This design was run with a modified .lib file in place of the original IHP SG13G2 PDK's. Gate delays, capacitances and power were changed (see the excerpt below), so these are not the results of the original IHP SG13G2. The PDK's .lef, .gds and wire RC files are unchanged.

### src/rtl/audio_codec_cfg_sequencer_pkg.sv
// ---------------------------------------------------------------------------
// audio_cfg_pkg
// Shared definitions for the audio codec boot-time configuration sequencer:
// FSM state encoding, the default I2C write address of the codec, and the
// codec register map with the values written at boot.
// A configuration word is {reg_addr[6:0], data[8:0]}. The sequencer prefixes
// it with the slave address to form the 24-bit I2C transfer.
// ---------------------------------------------------------------------------
package audio_cfg_pkg;

  // Sequencer states, in the order a normal boot walks through them
  typedef enum logic [2:0] {
    ST_IDLE,
    ST_PWRUP,
    ST_GAP,
    ST_GO,
    ST_WAIT_DONE,
    ST_CHECK,
    ST_DONE,
    ST_ERROR
  } cfgState_t;

  // 7-bit address 0x1A shifted left with R/W=0
  localparam logic [7:0] SLAVE_ADDR_DEFAULT = 8'h34;

  // Codec register addresses
  localparam logic [6:0] REG_LINE_IN_L  = 7'h00;
  localparam logic [6:0] REG_LINE_IN_R  = 7'h01;
  localparam logic [6:0] REG_HP_OUT_L   = 7'h02;
  localparam logic [6:0] REG_HP_OUT_R   = 7'h03;
  localparam logic [6:0] REG_ANA_PATH   = 7'h04;
  localparam logic [6:0] REG_DIG_PATH   = 7'h05;
  localparam logic [6:0] REG_PWR_DN     = 7'h06;
  localparam logic [6:0] REG_IFACE      = 7'h07;
  localparam logic [6:0] REG_SAMPLING   = 7'h08;
  localparam logic [6:0] REG_ACTIVE     = 7'h09;
  localparam logic [6:0] REG_RESET      = 7'h0F;

  // Boot values: 0 dB line in, 0 dB headphone, DAC to output with line bypass
  // off, no de-emphasis, everything powered, I2S master 16-bit, 48 kHz normal
  // mode, then activate the digital interface last.
  localparam logic [8:0] VAL_RESET      = 9'h000;
  localparam logic [8:0] VAL_LINE_IN    = 9'h017;
  localparam logic [8:0] VAL_HP_OUT     = 9'h079;
  localparam logic [8:0] VAL_ANA_PATH   = 9'h012;
  localparam logic [8:0] VAL_DIG_PATH   = 9'h000;
  localparam logic [8:0] VAL_PWR_DN     = 9'h000;
  localparam logic [8:0] VAL_IFACE      = 9'h042;
  localparam logic [8:0] VAL_SAMPLING   = 9'h000;
  localparam logic [8:0] VAL_ACTIVE     = 9'h001;

  // Packs a register address and its 9-bit value into one table word
  function automatic logic [15:0] cfgWord(input logic [6:0] regAddr,
                                          input logic [8:0] regData);
    return {regAddr, regData};
  endfunction

endpackage

### src/rtl/audio_codec_cfg_sequencer_if.sv
// ---------------------------------------------------------------------------
// audio_codec_cfg_sequencer_if
// Go/done handshake between the configuration sequencer and the bit-level
// I2C transfer engine.
//   xfer_go    sequencer -> engine  level request, held until xfer_done
//   xfer_data  sequencer -> engine  24-bit word, stable while xfer_go=1
//   xfer_done  engine -> sequencer  transfer finished, sticky while xfer_go=1
//   xfer_nack  engine -> sequencer  1 when any ACK slot was not acknowledged
// The sequencer uses the master modport, the engine the slave modport.
// ---------------------------------------------------------------------------
interface audio_codec_cfg_sequencer_if;

  logic        xfer_go;
  logic [23:0] xfer_data;
  logic        xfer_done;
  logic        xfer_nack;

  modport master (
    output xfer_go,
    output xfer_data,
    input  xfer_done,
    input  xfer_nack
  );

  modport slave (
    input  xfer_go,
    input  xfer_data,
    output xfer_done,
    output xfer_nack
  );

endinterface

### src/rtl/audio_codec_cfg_rom.sv
// ---------------------------------------------------------------------------
// audio_codec_cfg_rom
// Combinational lookup of the codec boot table. Entry 0 is the codec reset
// write; the ACTIVE write must stay last so the digital interface is only
// enabled once every other register is set up. Out-of-range indices read 0.
// Ports:
//   index_i  in   IDX_W  table index
//   word_o   out  16     {reg_addr[6:0], data[8:0]}
// ---------------------------------------------------------------------------
module audio_codec_cfg_rom
  import audio_cfg_pkg::*;
#(
  parameter int IDX_W = 4
) (
  input  logic [IDX_W-1:0] index_i,
  output logic [15:0]      word_o
);

  // Table decode; anything past the last entry falls through to zero
  always_comb begin
    word_o = 16'h0000;
    case (int'(index_i))
      0:       word_o = cfgWord(REG_RESET,     VAL_RESET);
      1:       word_o = cfgWord(REG_LINE_IN_L, VAL_LINE_IN);
      2:       word_o = cfgWord(REG_LINE_IN_R, VAL_LINE_IN);
      3:       word_o = cfgWord(REG_HP_OUT_L,  VAL_HP_OUT);
      4:       word_o = cfgWord(REG_HP_OUT_R,  VAL_HP_OUT);
      5:       word_o = cfgWord(REG_ANA_PATH,  VAL_ANA_PATH);
      6:       word_o = cfgWord(REG_DIG_PATH,  VAL_DIG_PATH);
      7:       word_o = cfgWord(REG_PWR_DN,    VAL_PWR_DN);
      8:       word_o = cfgWord(REG_IFACE,     VAL_IFACE);
      9:       word_o = cfgWord(REG_SAMPLING,  VAL_SAMPLING);
      10:      word_o = cfgWord(REG_ACTIVE,    VAL_ACTIVE);
      default: word_o = 16'h0000;
    endcase
  end

endmodule

### src/rtl/audio_codec_cfg_sequencer.sv
// ---------------------------------------------------------------------------
// audio_codec_cfg_sequencer
// Boot-time sequencer for the audio codec I2C control port. After a start
// pulse it waits for the codec to power up, then hands each table word to the
// I2C transfer engine, retrying NACKed or hung transfers up to MAX_RETRIES
// times, and finally reports done or error.
// Ports:
//   i2c_clk    in   1      clock, all logic on rising edge
//   reset      in   1      asynchronous, active-low
//   start      in   1      pulse: run/re-run the table from index 0
//   xfer       if   -      master side of the go/done engine handshake
//   busy       out  1      sequence in progress
//   cfg_done   out  1      every word acknowledged
//   cfg_error  out  1      retries exhausted on cfg_index
//   cfg_index  out  IDX_W  current (or failing) table index
// Requires NUM_WORDS >= 2, GAP_CYCLES/PWRUP_CYCLES/TIMEOUT_CYC >= 1,
// MAX_RETRIES in 1..7.
// ---------------------------------------------------------------------------
module audio_codec_cfg_sequencer
  import audio_cfg_pkg::*;
#(
  parameter int         NUM_WORDS    = 11,
  parameter logic [7:0] SLAVE_ADDR   = SLAVE_ADDR_DEFAULT,
  parameter int         MAX_RETRIES  = 3,
  parameter int         PWRUP_CYCLES = 50000,
  parameter int         GAP_CYCLES   = 2000,
  parameter int         TIMEOUT_CYC  = 100000,
  localparam int        IDX_W        = $clog2(NUM_WORDS)
) (
  input  logic                        i2c_clk,
  input  logic                        reset,
  input  logic                        start,
  audio_codec_cfg_sequencer_if.master xfer,
  output logic                        busy,
  output logic                        cfg_done,
  output logic                        cfg_error,
  output logic [IDX_W-1:0]            cfg_index
);

  // One shared cycle counter serves power-up, gap and timeout, so it is
  // sized for the largest of the three.
  localparam int PG_MAX  = (PWRUP_CYCLES > GAP_CYCLES) ? PWRUP_CYCLES : GAP_CYCLES;
  localparam int CNT_MAX = (PG_MAX > TIMEOUT_CYC) ? PG_MAX : TIMEOUT_CYC;
  localparam int CNT_W   = $clog2(CNT_MAX + 1);

  localparam logic [CNT_W-1:0] PWRUP_LAST   = CNT_W'(PWRUP_CYCLES - 1);
  localparam logic [CNT_W-1:0] GAP_LAST     = CNT_W'(GAP_CYCLES - 1);
  localparam logic [CNT_W-1:0] TIMEOUT_LAST = CNT_W'(TIMEOUT_CYC - 1);
  localparam logic [CNT_W-1:0] CNT_ONE      = CNT_W'(1);
  localparam logic [IDX_W-1:0] LAST_IDX     = IDX_W'(NUM_WORDS - 1);
  localparam logic [IDX_W-1:0] IDX_ONE      = IDX_W'(1);
  localparam logic [2:0]       RETRY_LAST   = 3'(MAX_RETRIES - 1);

  cfgState_t         state_q,    state_d;
  logic [CNT_W-1:0]  cycleCnt_q, cycleCnt_d;
  logic [2:0]        retryCnt_q, retryCnt_d;
  logic [IDX_W-1:0]  index_q,    index_d;
  logic [23:0]       data_q,     data_d;
  logic              go_q,       go_d;
  logic              fail_q,     fail_d;
  logic [15:0]       romWord;

  audio_codec_cfg_rom #(
    .IDX_W (IDX_W)
  ) u_rom (
    .index_i (index_q),
    .word_o  (romWord)
  );

  // State and datapath registers. The asynchronous reset clears go_q, so a
  // reset in the middle of a transfer drops the request without a clock.
  always_ff @(posedge i2c_clk or negedge reset) begin
    if (!reset) begin
      state_q    <= ST_IDLE;
      cycleCnt_q <= '0;
      retryCnt_q <= '0;
      index_q    <= '0;
      data_q     <= '0;
      go_q       <= 1'b0;
      fail_q     <= 1'b0;
    end else begin
      state_q    <= state_d;
      cycleCnt_q <= cycleCnt_d;
      retryCnt_q <= retryCnt_d;
      index_q    <= index_d;
      data_q     <= data_d;
      go_q       <= go_d;
      fail_q     <= fail_d;
    end
  end

  // Next-state logic. go_d is only raised from GO and kept in WAIT_DONE, so
  // the request rises one cycle after the data register is loaded and falls
  // on the cycle the transfer is resolved.
  always_comb begin
    state_d    = state_q;
    cycleCnt_d = cycleCnt_q;
    retryCnt_d = retryCnt_q;
    index_d    = index_q;
    data_d     = data_q;
    go_d       = 1'b0;
    fail_d     = fail_q;

    case (state_q)
      ST_IDLE: begin
        if (start) begin
          cycleCnt_d = '0;
          state_d    = ST_PWRUP;
        end
      end

      ST_PWRUP: begin
        if (cycleCnt_q == PWRUP_LAST) begin
          cycleCnt_d = '0;
          state_d    = ST_GAP;
        end else begin
          cycleCnt_d = cycleCnt_q + CNT_ONE;
        end
      end

      // The counter parks at its terminal value; leaving additionally waits
      // for the engine to have dropped a done left over from earlier.
      ST_GAP: begin
        if (cycleCnt_q != GAP_LAST) begin
          cycleCnt_d = cycleCnt_q + CNT_ONE;
        end else if (!xfer.xfer_done) begin
          data_d  = {SLAVE_ADDR, romWord};
          state_d = ST_GO;
        end
      end

      ST_GO: begin
        go_d       = 1'b1;
        cycleCnt_d = '0;
        state_d    = ST_WAIT_DONE;
      end

      // done has priority over the timeout in the same cycle
      ST_WAIT_DONE: begin
        if (xfer.xfer_done) begin
          fail_d  = xfer.xfer_nack;
          state_d = ST_CHECK;
        end else if (cycleCnt_q == TIMEOUT_LAST) begin
          fail_d  = 1'b1;
          state_d = ST_CHECK;
        end else begin
          go_d       = 1'b1;
          cycleCnt_d = cycleCnt_q + CNT_ONE;
        end
      end

      ST_CHECK: begin
        cycleCnt_d = '0;
        state_d    = ST_GAP;
        if (!fail_q) begin
          retryCnt_d = '0;
          if (index_q == LAST_IDX) begin
            state_d = ST_DONE;
          end else begin
            index_d = index_q + IDX_ONE;
          end
        end else begin
          retryCnt_d = retryCnt_q + 3'd1;
          if (retryCnt_q == RETRY_LAST) begin
            state_d = ST_ERROR;
          end
        end
      end

      ST_DONE, ST_ERROR: begin
        if (start) begin
          index_d    = '0;
          retryCnt_d = '0;
          cycleCnt_d = '0;
          fail_d     = 1'b0;
          state_d    = ST_PWRUP;
        end
      end

      default: state_d = ST_IDLE;
    endcase
  end

  assign xfer.xfer_go   = go_q;
  assign xfer.xfer_data = data_q;
  assign busy           = (state_q != ST_IDLE) && (state_q != ST_DONE) && (state_q != ST_ERROR);
  assign cfg_done       = (state_q == ST_DONE);
  assign cfg_error      = (state_q == ST_ERROR);
  assign cfg_index      = index_q;

endmodule

### src/flat_wrapper.sv
// flat-port wrapper written by rule: the top's interface ports become plain ports
module audio_codec_cfg_sequencer_flat import audio_cfg_pkg::*;
#(
  parameter int         NUM_WORDS    = 11,
  parameter logic [7:0] SLAVE_ADDR   = SLAVE_ADDR_DEFAULT,
  parameter int         MAX_RETRIES  = 3,
  parameter int         PWRUP_CYCLES = 50000,
  parameter int         GAP_CYCLES   = 2000,
  parameter int         TIMEOUT_CYC  = 100000,
  localparam int        IDX_W        = $clog2(NUM_WORDS)
)
  (i2c_clk, reset, start, busy, cfg_done, cfg_error, cfg_index, xfer_xfer_go, xfer_xfer_data, xfer_xfer_done, xfer_xfer_nack);
  audio_codec_cfg_sequencer_if xfer_i ();
  input  logic i2c_clk;
  input  logic reset;
  input  logic start;
  output logic busy;
  output logic cfg_done;
  output logic cfg_error;
  output logic [IDX_W-1:0] cfg_index;
  output wire logic [$bits(xfer_i.xfer_go)-1:0] xfer_xfer_go;
  output wire logic [$bits(xfer_i.xfer_data)-1:0] xfer_xfer_data;
  input wire logic [$bits(xfer_i.xfer_done)-1:0] xfer_xfer_done;
  input wire logic [$bits(xfer_i.xfer_nack)-1:0] xfer_xfer_nack;
  assign xfer_xfer_go = xfer_i.xfer_go;
  assign xfer_xfer_data = xfer_i.xfer_data;
  assign xfer_i.xfer_done = xfer_xfer_done;
  assign xfer_i.xfer_nack = xfer_xfer_nack;
  audio_codec_cfg_sequencer #(.NUM_WORDS(NUM_WORDS), .SLAVE_ADDR(SLAVE_ADDR), .MAX_RETRIES(MAX_RETRIES), .PWRUP_CYCLES(PWRUP_CYCLES), .GAP_CYCLES(GAP_CYCLES), .TIMEOUT_CYC(TIMEOUT_CYC)) u_core (.i2c_clk(i2c_clk), .reset(reset), .start(start), .xfer(xfer_i), .busy(busy), .cfg_done(cfg_done), .cfg_error(cfg_error), .cfg_index(cfg_index));
endmodule
### config.mk
export PLATFORM = ihp-sg13g2
export DESIGN_NAME = audio_codec_cfg_sequencer_flat
export DESIGN_NICKNAME = d
export VERILOG_FILES = /design/src/rtl/audio_codec_cfg_sequencer_pkg.sv /design/src/rtl/audio_codec_cfg_sequencer_if.sv /design/src/rtl/audio_codec_cfg_rom.sv /design/src/rtl/audio_codec_cfg_sequencer.sv /design/src/flat_wrapper.sv
export SDC_FILE = /design/constraint.sdc
export NUM_CORES = 1
export LEC_CHECK = 0
export BUFFER_PORTS_ARGS = -buffer_cell sg13g2_buf_4
export CORE_ASPECT_RATIO = 2
export CORE_MARGIN = 24
export CORE_UTILIZATION = 50
export DETAILED_ROUTE_END_ITERATION = 7
export LIB_FILES = /design/modified/sg13g2_stdcell_typ_1p20V_25C.lib
export PLACE_DENSITY = 0.72
export SLEW_MARGIN = 20
export SYNTH_ARGS = -nofsm -noshare
export SYNTH_HDL_FRONTEND = slang
export SYNTH_SLANG_ARGS = --single-unit
### constraint.sdc
create_clock -name i2c_clk -period 2.55 [get_ports i2c_clk]
set_input_delay 0.51 -clock i2c_clk [delete_from_list [all_inputs] [get_ports i2c_clk]]
set_output_delay 0.51 -clock i2c_clk [all_outputs]
set_load 0.01 [all_outputs]
### ihp-sg13g2_excerpts/config.mk
# Some lines of ihp-sg13g2/config.mk
# The design's config.mk overrides what is set with ?=.
export DONT_USE_CELLS += \
sg13g2_lgcp_1 \
sg13g2_sighold \
sg13g2_slgcp_1 \
sg13g2_dfrbp_2
export MIN_ROUTING_LAYER    ?= Metal2
export MAX_ROUTING_LAYER    ?= Metal5
### ihp-sg13g2_excerpts/tech.lef
# Some lines of ihp-sg13g2/lef/sg13g2_tech.lef
LAYER Metal2
  TYPE ROUTING ;
  DIRECTION VERTICAL ;
  PITCH 0.48 ;
  WIDTH 0.20 ;
END Metal2
LAYER Metal3
  TYPE ROUTING ;
  DIRECTION HORIZONTAL ;
  PITCH 0.42 ;
  WIDTH 0.20 ;
END Metal3
LAYER Metal4
  TYPE ROUTING ;
  DIRECTION VERTICAL ;
  PITCH 0.48 ;
  WIDTH 0.20 ;
END Metal4
LAYER Metal5
  TYPE ROUTING ;
  DIRECTION HORIZONTAL ;
  PITCH 0.42 ;
  WIDTH 0.20 ;
END Metal5
# Some lines of ihp-sg13g2/lef/sg13g2_stdcell.lef
SITE CoreSite
  CLASS CORE ;
  SIZE 0.48 BY 3.78 ;
END CoreSite
### ihp-sg13g2_excerpts/setRC.tcl
# Some lines of ihp-sg13g2/setRC.tcl
# Resistance in kohm and capacitance in pF, per um of wire. Final timing uses extracted values instead.
set_layer_rc -layer Metal2 -resistance 2.53519E-03 -capacitance 1.69121E-04
set_layer_rc -layer Metal3 -resistance 1.54329E-03 -capacitance 1.82832E-04
set_layer_rc -layer Metal4 -resistance 6.31424E-04 -capacitance 1.66454E-04
set_layer_rc -layer Metal5 -resistance 6.84051E-04 -capacitance 8.57431E-05
set_wire_rc -signal -resistance 2.07259E-03 -capacitance 1.73072E-04
set_wire_rc -clock -resistance 2.48603E-03 -capacitance 1.44812E-04
### ihp-sg13g2_excerpts/modified/cells.lib
/* modified .lib (not the original values) */
/* An excerpt, not the whole library; the values are the modified ones that the flow read. It holds,
   for a selection of cell families, the type with the most instances after synthesis. Some cells of
   the worst setup path after layout are included. Delay tables are given for some arcs of that
   path, cut to the rows and columns near its slews and loads. Further tables are examples, with
   their first few index points only. Other cells, attributes and tables are omitted. */
/* /design/modified/sg13g2_stdcell_typ_1p20V_25C.lib (modified) */
library (sg13g2_stdcell_typ_1p20V_25C) {
  delay_model : table_lookup;
  capacitive_load_unit (1,pf);
  leakage_power_unit : "1pW";
  time_unit : "1ns";
  voltage_unit : "1V";
  input_threshold_pct_fall : 50;
  input_threshold_pct_rise : 50;
  nom_voltage : 1.2;
  output_threshold_pct_fall : 50;
  output_threshold_pct_rise : 50;
  slew_lower_threshold_pct_fall : 20;
  slew_lower_threshold_pct_rise : 20;
  slew_upper_threshold_pct_fall : 80;
  slew_upper_threshold_pct_rise : 80;
  power_lut_template (POWER_7x7ds1) {
    variable_1 : input_transition_time;
    variable_2 : total_output_net_capacitance;
  }
  lu_table_template (TIMING_DELAY_7x7ds1) {
    variable_1 : input_net_transition;
    variable_2 : total_output_net_capacitance;
  }
  power_lut_template (passive_POWER_7x1ds1) {
    variable_1 : input_transition_time;
  }
  cell (sg13g2_a21oi_1) {
    area : 9.072;
    cell_leakage_power : 80.1339;
    pin (Y) {
      direction : "output";
      function : "!((A1*A2)+B1)";
      timing () {
        related_pin : "A1";
        timing_sense : negative_unate;
        timing_type : combinational;
        cell_rise (TIMING_DELAY_7x7ds1) {
          index_1 ("0.0186, 0.0966");
          index_2 ("0.001, 0.0234, 0.039");
          values ( \
            "0.0623906, 0.237675, 0.357419", \
            "0.0966216, 0.280845, 0.401153" \
          );
        }
      }
    }
    pin (A1) {
      direction : "input";
      capacitance : 0.00418935;
    }
    pin (A2) {
      direction : "input";
      capacitance : 0.00423879;
    }
    pin (B1) {
      direction : "input";
      capacitance : 0.00400082;
    }
  }
  cell (sg13g2_and2_1) {
    area : 9.072;
    cell_leakage_power : 174.765;
    pin (X) {
      direction : "output";
      function : "(A*B)";
      timing () {
        related_pin : "A";
        timing_sense : positive_unate;
        timing_type : combinational;
        cell_rise (TIMING_DELAY_7x7ds1) {
          index_1 ("0.0186, 0.0966");
          index_2 ("0.001, 0.0234, 0.039");
          values ( \
            "0.0709383, 0.144538, 0.1913", \
            "0.105381, 0.180022, 0.226703" \
          );
        }
      }
    }
    pin (A) {
      direction : "input";
      capacitance : 0.00335618;
    }
    pin (B) {
      direction : "input";
      capacitance : 0.00334768;
    }
  }
  cell (sg13g2_buf_1) {
    area : 7.2576;
    cell_leakage_power : 120.246;
    pin (X) {
      direction : "output";
      function : "A";
      timing () {
        related_pin : "A";
        timing_sense : positive_unate;
        timing_type : combinational;
        cell_rise (TIMING_DELAY_7x7ds1) {
          index_1 ("0.0186, 0.0966, 0.174, 0.3294");
          index_2 ("0.001, 0.0234, 0.039, 0.0648");
          values ( \
            "0.0631201, 0.14645, 0.201792, 0.29314", \
            "0.105377, 0.18952, 0.244951, 0.336156", \
            "0.131811, 0.216889, 0.272216, 0.363574", \
            "0.168793, 0.257434, 0.312656, 0.403602" \
          );
        }
      }
    }
    pin (A) {
      direction : "input";
      capacitance : 0.00314611;
    }
  }
  cell (sg13g2_dfrbpq_1) {
    area : 48.9888;
    cell_leakage_power : 331.835;
    pin (Q) {
      direction : "output";
      function : "IQ";
      timing () {
        related_pin : "CLK";
        timing_sense : non_unate;
        timing_type : rising_edge;
        cell_fall (TIMING_DELAY_7x7ds1) {
          index_1 ("0.0186, 0.0966");
          index_2 ("0.0234, 0.039");
          values ( \
            "0.299039, 0.348535", \
            "0.353, 0.402692" \
          );
        }
      }
    }
    pin (CLK) {
      direction : "input";
      capacitance : 0.00387755;
      internal_power () {
        rise_power (passive_POWER_7x1ds1) {
          index_1 ("0.0186, 0.0966, 0.174");
          values ( \
            "0.0102735, 0.00991427, 0.00993882" \
          );
        }
      }
    }
    pin (D) {
      direction : "input";
      capacitance : 0.00198747;
    }
    pin (RESET_B) {
      direction : "input";
      capacitance : 0.00712132;
    }
    ff (IQ,IQN) {
      clear : "RESET_B'";
      clocked_on : "CLK";
      next_state : "D";
    }
  }
  cell (sg13g2_inv_1) {
    area : 5.4432;
    cell_leakage_power : 64.2633;
    pin (Y) {
      direction : "output";
      function : "!(A)";
      timing () {
        related_pin : "A";
        timing_sense : negative_unate;
        timing_type : combinational;
        cell_rise (TIMING_DELAY_7x7ds1) {
          index_1 ("0.0186, 0.0966");
          index_2 ("0.001, 0.0234");
          values ( \
            "0.027968, 0.11546", \
            "0.0541734, 0.173235" \
          );
        }
      }
    }
    pin (A) {
      direction : "input";
      capacitance : 0.00312552;
    }
  }
  cell (sg13g2_mux2_1) {
    area : 18.144;
    cell_leakage_power : 295.607;
    pin (X) {
      direction : "output";
      function : "(!S*A0)+(S*A1)";
      timing () {
        related_pin : "A0";
        timing_sense : positive_unate;
        timing_type : combinational;
        cell_rise (TIMING_DELAY_7x7ds1) {
          index_1 ("0.0186, 0.0966");
          index_2 ("0.001, 0.0234, 0.039");
          values ( \
            "0.0793178, 0.150218, 0.194784", \
            "0.114972, 0.186207, 0.23087" \
          );
        }
      }
    }
    pin (A0) {
      direction : "input";
      capacitance : 0.00266933;
    }
    pin (A1) {
      direction : "input";
      capacitance : 0.00276923;
    }
    pin (S) {
      direction : "input";
      capacitance : 0.0048483;
    }
  }
  cell (sg13g2_nand2_1) {
    area : 7.2576;
    cell_leakage_power : 52.8096;
    pin (Y) {
      direction : "output";
      function : "!(A*B)";
      timing () {
        related_pin : "A";
        timing_sense : negative_unate;
        timing_type : combinational;
        cell_rise (TIMING_DELAY_7x7ds1) {
          index_1 ("0.0186, 0.0966, 0.174");
          index_2 ("0.001, 0.0234");
          values ( \
            "0.0174929, 0.0668824", \
            "0.0336533, 0.099725", \
            "0.0417181, 0.125747" \
          );
        }
      }
      internal_power () {
        related_pin : "B";
        rise_power (POWER_7x7ds1) {
          index_1 ("0.0186, 0.0966");
          index_2 ("0.001, 0.0234");
          values ( \
            "0.00214833, 0.00231082", \
            "0.00198032, 0.00216089" \
          );
        }
      }
    }
    pin (A) {
      direction : "input";
      capacitance : 0.00303023;
    }
    pin (B) {
      direction : "input";
      capacitance : 0.00312703;
    }
  }
  cell (sg13g2_nor2_1) {
    area : 7.2576;
    cell_leakage_power : 63.8511;
    pin (Y) {
      direction : "output";
      function : "!(A+B)";
    }
    pin (A) {
      direction : "input";
      capacitance : 0.00431777;
    }
    pin (B) {
      direction : "input";
      capacitance : 0.00414507;
    }
  }
  cell (sg13g2_nor4_2) {
    area : 21.7728;
    pin (Y) {
      direction : "output";
      function : "!(A+B+C+D)";
      timing () {
        related_pin : "B";
        timing_sense : negative_unate;
        timing_type : combinational;
        cell_rise (TIMING_DELAY_7x7ds1) {
          index_1 ("0.0186, 0.0966, 0.174");
          index_2 ("0.001, 0.0468");
          values ( \
            "0.125554, 0.449827", \
            "0.155491, 0.481331", \
            "0.174975, 0.506388" \
          );
        }
      }
    }
    pin (A) {
      direction : "input";
      capacitance : 0.00817761;
    }
    pin (B) {
      direction : "input";
      capacitance : 0.00811837;
    }
    pin (C) {
      direction : "input";
      capacitance : 0.00805433;
    }
    pin (D) {
      direction : "input";
      capacitance : 0.00785824;
    }
  }
  cell (sg13g2_o21ai_1) {
    area : 9.072;
    cell_leakage_power : 83.5824;
    pin (Y) {
      direction : "output";
      function : "!((A1+A2)*B1)";
      timing () {
        related_pin : "A1";
        timing_sense : negative_unate;
        timing_type : combinational;
        cell_fall (TIMING_DELAY_7x7ds1) {
          index_1 ("0.0186, 0.0966");
          index_2 ("0.001, 0.0234");
          values ( \
            "0.0407816, 0.124418", \
            "0.0644267, 0.155368" \
          );
        }
      }
      internal_power () {
        related_pin : "B1";
        rise_power (POWER_7x7ds1) {
          index_1 ("0.0186, 0.0966");
          index_2 ("0.001, 0.0234, 0.039");
          values ( \
            "0.00134639, 0.00175468, 0.00174862", \
            "0.00122446, 0.00156704, 0.00159802" \
          );
        }
      }
    }
    pin (A1) {
      direction : "input";
      capacitance : 0.00394471;
    }
    pin (A2) {
      direction : "input";
      capacitance : 0.0039085;
    }
    pin (B1) {
      direction : "input";
      capacitance : 0.00375527;
    }
  }
  cell (sg13g2_or3_1) {
    area : 12.7008;
    cell_leakage_power : 121.923;
    pin (X) {
      direction : "output";
      function : "(A+B+C)";
    }
    pin (A) {
      direction : "input";
      capacitance : 0.00298336;
    }
    pin (B) {
      direction : "input";
      capacitance : 0.00290677;
    }
    pin (C) {
      direction : "input";
      capacitance : 0.00276354;
    }
  }
  cell (sg13g2_or3_2) {
    area : 14.5152;
    pin (X) {
      direction : "output";
      function : "(A+B+C)";
      timing () {
        related_pin : "C";
        timing_sense : positive_unate;
        timing_type : combinational;
        cell_rise (TIMING_DELAY_7x7ds1) {
          index_1 ("0.174, 0.3294, 0.6408");
          index_2 ("0.001, 0.0468, 0.078");
          values ( \
            "0.170534, 0.266719, 0.322102", \
            "0.221083, 0.323271, 0.377842", \
            "0.291376, 0.407055, 0.461359" \
          );
        }
      }
    }
    pin (A) {
      direction : "input";
      capacitance : 0.00297354;
    }
    pin (B) {
      direction : "input";
      capacitance : 0.00289977;
    }
    pin (C) {
      direction : "input";
      capacitance : 0.00275622;
    }
  }
  cell (sg13g2_or4_1) {
    area : 14.5152;
    pin (X) {
      direction : "output";
      function : "(A+B+C+D)";
      timing () {
        related_pin : "B";
        timing_sense : positive_unate;
        timing_type : combinational;
        cell_fall (TIMING_DELAY_7x7ds1) {
          index_1 ("0.0186, 0.0966, 0.174");
          index_2 ("0.001, 0.0234");
          values ( \
            "0.230283, 0.340688", \
            "0.263971, 0.374575", \
            "0.289124, 0.400503" \
          );
        }
      }
    }
    pin (A) {
      direction : "input";
      capacitance : 0.00297603;
    }
    pin (B) {
      direction : "input";
      capacitance : 0.00287172;
    }
    pin (C) {
      direction : "input";
      capacitance : 0.00283405;
    }
    pin (D) {
      direction : "input";
      capacitance : 0.00273963;
    }
  }
  cell (sg13g2_tielo) {
    area : 7.2576;
    cell_leakage_power : 76.9378;
    pin (L_LO) {
      direction : "output";
      function : "0";
    }
  }
  cell (sg13g2_xnor2_1) {
    area : 14.5152;
    cell_leakage_power : 140.232;
    pin (Y) {
      direction : "output";
      function : "!(A^B)";
      timing () {
        related_pin : "A";
        timing_sense : non_unate;
        timing_type : combinational;
        cell_rise (TIMING_DELAY_7x7ds1) {
          index_1 ("0.0186, 0.0966, 0.174");
          index_2 ("0.001, 0.0234");
          values ( \
            "0.0609236, 0.208785", \
            "0.0917703, 0.244813", \
            "0.110933, 0.275931" \
          );
        }
      }
    }
    pin (A) {
      direction : "input";
      capacitance : 0.00775807;
    }
    pin (B) {
      direction : "input";
      capacitance : 0.00702187;
    }
  }
}
The following results are with the modified .lib, not the original.
## Yosys cells after proc, flatten, opt, wreduce, memory -nomap -nowiden

Memory sizes are Yosys's and may differ from the RTL's. A register that Yosys moved wholly into a read port is not among the register bits.
Index checks and enable logic that the tools add are counted.
Widths: inputs -> output; s select.

| operators by class | value |
|---|---|
| $add $sub $neg | 3 |
| $mul | 0 |
| div/mod/pow operators | 0 |
| magnitude comparators | 0 |
| eq/ne operators | 25 |
| shift operators | 0 |
| multiplexer cells | 30 |
| bitwise gates (word level) | 2 |
| reduce and logical (&&, ||, !) cells | 16 |

Operators by type and width:

| cell | count |
|---|---|
| $mux 17 | 5 |
| $pmux 17 s5 | 1 |
| $mux 3 | 11 |
| $pmux 3 s6 | 1 |
| $add 17x1->17 const B | 1 |
| $eq 17x16->1 const B | 1 |
| $eq 17x17->1 const B | 1 |
| $ne 17x11->1 const B | 1 |
| $ne 2x2->1 const B | 7 |
| $eq 3x3->1 const B | 4 |
| $mux 4 | 3 |
| $eq 3x2->1 const B | 3 |
| $pmux 4 s2 | 1 |
| $reduce_and 4->1 | 2 |
| $ne 2x1->1 const B | 3 |
| $ne 3x3->1 const B | 2 |
| $pmux 3 s2 | 1 |
| $reduce_and 3->1 | 2 |
| $mux 1 | 5 |
| $reduce_and 5->1 | 1 |
| $add 4x1->4 const B | 1 |
| $eq 4x4->1 const B | 1 |
| $pmux 1 s2 | 2 |
| $reduce_bool 2->1 | 2 |
| other kinds (11) | 14 |

| word-level totals | value |
|---|---|
| flip-flop bits (word level) | 46 |
| bits in latches | 0 |
| memory bits (writable) | 0 |
| memory bits (read-only) | 176 |
| memories kept | 1 |

Memories:

| name | words | width | rd ports | clocked after Yosys merged registers in | write ports | RTL line | text |
|---|---|---|---|---|---|---|---|
| (name not given) | 16 | 11 | 1 | 1 | 0 | audio_codec_cfg_rom.sv:22 | `case (int'(index_i))` |

## Depth between registers and ports, before layout

| depth | value |
|---|---|
| depth in word-level cells | 4 |
| depth in mapped cells | 8 |
| depth with buffers taken out | 6 |

## Modules after synthesis

From an unflattened synthesis, not the netlist that was laid out.

| unflattened totals | value |
|---|---|
| cell total of the unflattened synthesis | 285 |
| area total of the unflattened synthesis | 4,675.6 um^2 |

By module, submodules not included:

| module | times used | cells each | area an instance (um^2) | sequential area each (um^2) |
|---|---|---|---|---|
| audio_codec_cfg_sequencer | 1 | 250 | 4,361.7 | 2,253.5 |
| audio_codec_cfg_rom | 1 | 35 | 313.8 | 0.0 |

## Worst setup path after synthesis

No wires, ideal clock.

| timing path | value |
|---|---|
| kind | register -> register |
| start point | reg u_core.cycleCnt_q[11] |
| end point | reg u_core.cycleCnt_q[15] |
| setup time | 219 ps |
| data arrival time | 1,632 ps |
| path slack | 699 ps |
| stages on the path, launching flop included | 8 |
| path buffers | 1 |
| clock period less this slack | 1,851 ps |
| path through | dfrbpq_1 or2_1 or4_1 nor4_2 or3_2 buf_8 or3_1 a21oi_1 |

| between the ends | value |
|---|---|
| word-level cells in the longest chain between the ends | 4 |
| elaborated cells on any way between the ends | 12 |

Ends and longest elaborated chain:

| element | RTL line | text |
|---|---|---|
| start, declared | audio_codec_cfg_sequencer.sv:55 | `logic [CNT_W-1:0] cycleCnt_q, cycleCnt_d;` |
| start signal, assigned | audio_codec_cfg_sequencer.sv:83 | `cycleCnt_q <= cycleCnt_d;` |
| $add 17x1->17 | audio_codec_cfg_sequencer.sv:117, audio_codec_cfg_sequencer.sv:125, audio_codec_cfg_sequencer.sv:148 |  |
| $mux 17 | audio_codec_cfg_sequencer.sv:143 | `end else if (cycleCnt_q == TIMEOUT_LAST) begin` |
| $mux 17 | audio_codec_cfg_sequencer.sv:140 | `if (xfer.xfer_done) begin` |
| $pmux 17 s5 | audio_codec_cfg_sequencer.sv:104 | `case (state_q)` |

Several ways; a longest one is shown, not always the timed one. The select of a mux whose other input is x is not followed.
A chain may end at the register's enable or synchronous reset.

## Final worst setup path

| timing path | value |
|---|---|
| start point | reg u_core.cycleCnt_q[11] |
| end point | reg u_core.cycleCnt_q[11] |

Same word-level chain as after synthesis.

## Cells and area after synthesis, for the excerpt's cell types

Instances and area:

| cell type | count | area (um^2) |
|---|---|---|
| o21ai_1 | 53 | 480.8 |
| dfrbpq_1 | 40 | 1,959.6 |
| nand2_1 | 36 | 261.3 |
| buf_1 | 26 | 188.7 |
| nor2_1 | 21 | 152.4 |
| a21oi_1 | 19 | 172.4 |
| and2_1 | 11 | 99.8 |
| inv_1 | 7 | 38.1 |
| or3_1 | 5 | 63.5 |
| mux2_1 | 3 | 54.4 |
| xnor2_1 | 2 | 29.0 |
| nor4_2 | 1 | 21.8 |
| or3_2 | 1 | 14.5 |
| or4_1 | 1 | 14.5 |
| tielo | 1 | 7.3 |
| types not in the excerpt (15) | 82 | 845.4 |
| total | 309 | 4,403.5 |

## Worst setup path after layout, arc by arc

Extracted parasitics: loads include the wires, and delays are computed at the effective capacitance, not at the whole load.

| start of the path | value |
|---|---|
| kind | register -> register |
| clock arrival at the launching flip-flop | 0.3254 ns |

Arc by arc:

| cell type | timing arc | edge in and out | wire delay to the input (ns) | slew at the input (ns) | fanout | load capacitance (pF) | arc delay (ns) | arrival at the output (ns) |
|---|---|---|---|---|---|---|---|---|
| dfrbpq_1 | CLK -> Q | rise -> fall | 0.0000 | 0.0612 | 8 | 0.0362 | 0.3688 | 0.6942 |
| or2_1 | B -> X | fall -> fall | 0.0006 | 0.1661 | 2 | 0.0094 | 0.2077 | 0.9026 |
| or4_1 | B -> X | fall -> fall | 0.0001 | 0.0616 | 2 | 0.0146 | 0.3161 | 1.2187 |
| nor4_2 | B -> Y | fall -> rise | 0.0001 | 0.1011 | 5 | 0.0260 | 0.3345 | 1.5533 |
| or3_2 | C -> X | rise -> rise | 0.0001 | 0.3274 | 5 | 0.0267 | 0.2774 | 1.8308 |
| buf_1 | A -> X | rise -> rise | 0.0001 | 0.0932 | 8 | 0.0407 | 0.2486 | 2.0796 |
| buf_1 | A -> X | rise -> rise | 0.0003 | 0.2173 | 3 | 0.0150 | 0.1957 | 2.2756 |
| o21ai_1 | A1 -> Y | rise -> fall | 0.0001 | 0.0919 | 1 | 0.0043 | 0.0765 | 2.3522 |
| o21ai_1 | B1 -> Y | fall -> rise | 0.0000 | 0.0606 | 1 | 0.0039 | 0.0442 | 2.3964 |

| at the end point | value |
|---|---|
| data arrival time | 2.3964 ns |
| required time | 2.6968 ns |
| path slack | 0.3004 ns |

The following results are with the modified .lib, not the original.
==> metrics.md <==
| Metric | Value |
|---|---|
| RSZ-0062 raised after global routing | `no` |
| Yosys top cell area share | `44.5%` |
| Placed Area | `4810 µm²` |
| Worst Skew | `0.00534 ns` |
| Leak | `288 nW` |
| Routed vias | `2,280` |
| Vias in the first global route | `2,183` |
| Hold path endpoint | `u_core.xfer.xfer_data[11]` |
| Warnings, synthesis | `3` |
| Worst skew pair latency | `0.33 ns` |
| Seq/Total Area, Yosys | `44.5%` |
| Post-Synthesis Cells | `309` |
| R2R depth | `8` |
| Congestion Overflow GR | `0` |
| Worst-path maximum fanout | `8` |
| Initial core utilization | `51.7%` |
| Hold path depth | `2` |
| Clk sink count | `40` |
| Area Growth Syn to Fin | `12.1%` |
| FP Rows | `34` |
| IO buf count | `26` |
| Worst path arrival time | `2.40 ns` |
| Worst Path Class, Setup | `flip-flop to flip-flop` |
| MaxCap Viol Count | `0` |
| CTS Root Cell | `buf_4` |
| Hold WC Path Type | `flip-flop to flip-flop` |
| Clk slew on worst S/H paths | `0.06 ns` |
| Routed Antenna Nets | `0` |
| TritonRoute pass-1 iters | `4` |
| Worst r2r dst | `u_core.cycleCnt_q[11]` |
| R2R setup slack | `0.30 ns` |
| Post-Synthesis Cell Area | `4400 µm²` |
| Final hold vios | `0` |
| Max-fanout violation count | `0` |
| Diodes inserted | `0` |
| Final #Nets | `359` |
| Cts repair resizes | `0` |
| CP startpoint kind | `flip-flop` |
| Area contributors post-synth | `dfrbpq_1, o21ai_1, nand2_1` |
| Tapcell count | `0` |
| Gr usage total | `6.17%` |
| Die area | `20,700 µm²` |
| Max Slew Vio Count | `0` |
| Die Ht | `181 µm` |
| Drt drc | `0` |
| CP Capture Type | `flip-flop` |
| Placed Instances | `343` |
| Most common cell after layout, fill and taps aside | `o21ai_1` |
| WL per Instance | `24.5 µm` |
| Setup violations, final | `0` |
| Detailed placement HPWL | `6900 µm` |
| Synth unique cells | `30` |
| Worst vdd ir | `3.33 mV` |
| Req. time, crit path | `2.70 ns` |
| TritonCTS clock tree | `built` |
| Final TNS setup | `0 ns` |
| Status | `finished, final reports clean` |
| Routability congestion estimate | `0.481` |
| Yosys reg bits | `40` |
| Most frequent cells in the layout | `o21ai_1, dfrbpq_1, nand2_1` |
| Post-layout min period | `2.25 ns` |
| Hold Crit Start | `u_core.xfer.xfer_data[11]` |
| DRT iter0 DRCs | `209` |
| Final worst-path cycle share | `88.2%` |
| Final instance area | `4940 µm²` |
| Hold-fix buffers, CTS | `0` |
| Htree depth | `3` |
| Highest clock rate | `0.445 GHz` |
| Share of cells above drive strength 1 | `10.8%` |
| Largest net degree at the start of global routing | `9` |
| Die width | `114 µm` |
| Core footprint | `8510 µm²` |
| Clk buf depth | `2` |
| Global-route wire length before repair | `14,000 µm` |
| Inserted Clock Buffers | `9` |
| I/O pins | `37` |
| Leading area contributor after synthesis | `dfrbpq_1` |
| # Post-CTS Setup Buffers | `0` |
| Mapped Avg Cell Area | `14.3 µm²` |
| Cell Pwr Density | `427 nW/µm²` |
| Initial antenna violation count | `0` |
| DR vias/cell | `6.48` |
| Reg2reg start | `u_core.cycleCnt_q[11]` |
| WL final | `8630 µm` |
| Rel. slew slack | `70.5%` |
| Final Non-Filler Cells | `352` |
| Actual transition at the worst max-transition pin | `0.740 ns` |
## cells by family (layout without fill, tap and decap cells)
logic type                count (synthesis)  count (layout)  synth area share [%]
and+or+nand+nor                         148             148                  30.1
AOI/OAI and AO/OA                        78              78                  16.5
DFF                                      40              40                  44.5
buffers and inverters                    35              69                  6.22
xor gates and xnor gates                  4               4                  1.32
muxes                                     3               3                  1.24
other                                     1              10                 0.165
## worst max-delay path, stage by stage (launching register included)
cell      delay (ns)
dfrbpq_1        0.37
or2_1           0.21
or4_1           0.32
nor4_2          0.33
or3_2           0.28
buf_1           0.25
buf_1           0.20
o21ai_1         0.08
o21ai_1         0.04
## synth_stat cells
library cell / n
a21oi_1: 19
nand2b_1: 12
nor2_1: 21
nand3b_1: 3
xnor2_1: 2
o21ai_1: 53
xor2_1: 2
buf_8: 2
or3_2: 1
inv_1: 7
and4_1: 1
nand3_1: 15
and2_1: 11
or2_1: 4
or4_1: 1
mux2_1: 3
or3_1: 5
a22oi_1: 2
nand2_1: 36
dfrbpq_1: 40
nor3_1: 19
nor4_1: 9
or2_2: 1
nor4_2: 1
buf_1: 26
nor2b_1: 4
a21o_1: 4
nand4_1: 3
and3_1: 1
tielo: 1
## how the worst max path moves through the flow
stage	start	endpoint	slack [ns]	cells past startpoint
3_5_place_dp	u_core.cycleCnt_q[11]	u_core.cycleCnt_q[12]	0.36	8
2_1_floorplan	u_core.cycleCnt_q[11]	u_core.cycleCnt_q[15]	0.70	7
6_report	u_core.cycleCnt_q[11]	u_core.cycleCnt_q[11]	0.30	8
3_3_place_gp	u_core.cycleCnt_q[11]	u_core.cycleCnt_q[11]	0.39	8
4_1_cts	u_core.cycleCnt_q[11]	u_core.cycleCnt_q[12]	0.32	8
5_1_grt	u_core.cycleCnt_q[11]	u_core.cycleCnt_q[11]	0.16	8
## power breakdown
group	internal [W]	switching [W]	total (W)
Combinational	0.000303	0.000503	0.000806
Clock	0.000150	0.000166	0.000316
Sequential	0.000904	0.0000829	0.000987
## metrics by stage
stage / util, % / setup slack, ns / total power [W] / hold WS, ns
2_1_floorplan: - / 0.699 / 0.00159 / 0.375
3_3_place_gp: 56.5 / 0.393 / 0.00180 / 0.364
3_5_place_dp: 56.5 / 0.357 / 0.00181 / 0.368
4_1_cts: 58.0 / 0.317 / 0.00212 / 0.392
5_1_grt: 58.0 / 0.164 / 0.00226 / 0.406
6_report: 58.0 / 0.300 / 0.00211 / 0.386
## flip-flops by register name, indices dropped and copies added, names as in the netlist
register,count
u_core.xfer.xfer_data,11
u_core.cycleCnt_q,17
u_core.cfg_index,4
u_core.xfer.xfer_go,1
u_core.state_q,3
u_core.retryCnt_q,3
u_core.fail_q,1
## area by class of cell
type / instances / area [µm²]
repair buffers: 53 / 573
flip-flops and latches: 40 / 1960
clock buffers: 9 / 131
tie cells: 10 / 72.6
inverters: 7 / 38.1
fillers: 509 / 3580
multi-input cells: 233 / 2160
## routing by layer
metal / wire length (µm) / part of all wire [%] / track usage (%) / vias up
Metal4: 815 / 9.4 / 0.244 / 0
Metal2: 4880 / 57 / 18.1 / 993
Metal3: 2940 / 34 / 7.38 / 108
Metal5: 0 / 0 / 0 / -
Metal1: - / - / - / 1179
No activity file was read; power rests on OpenSTA's default activity.
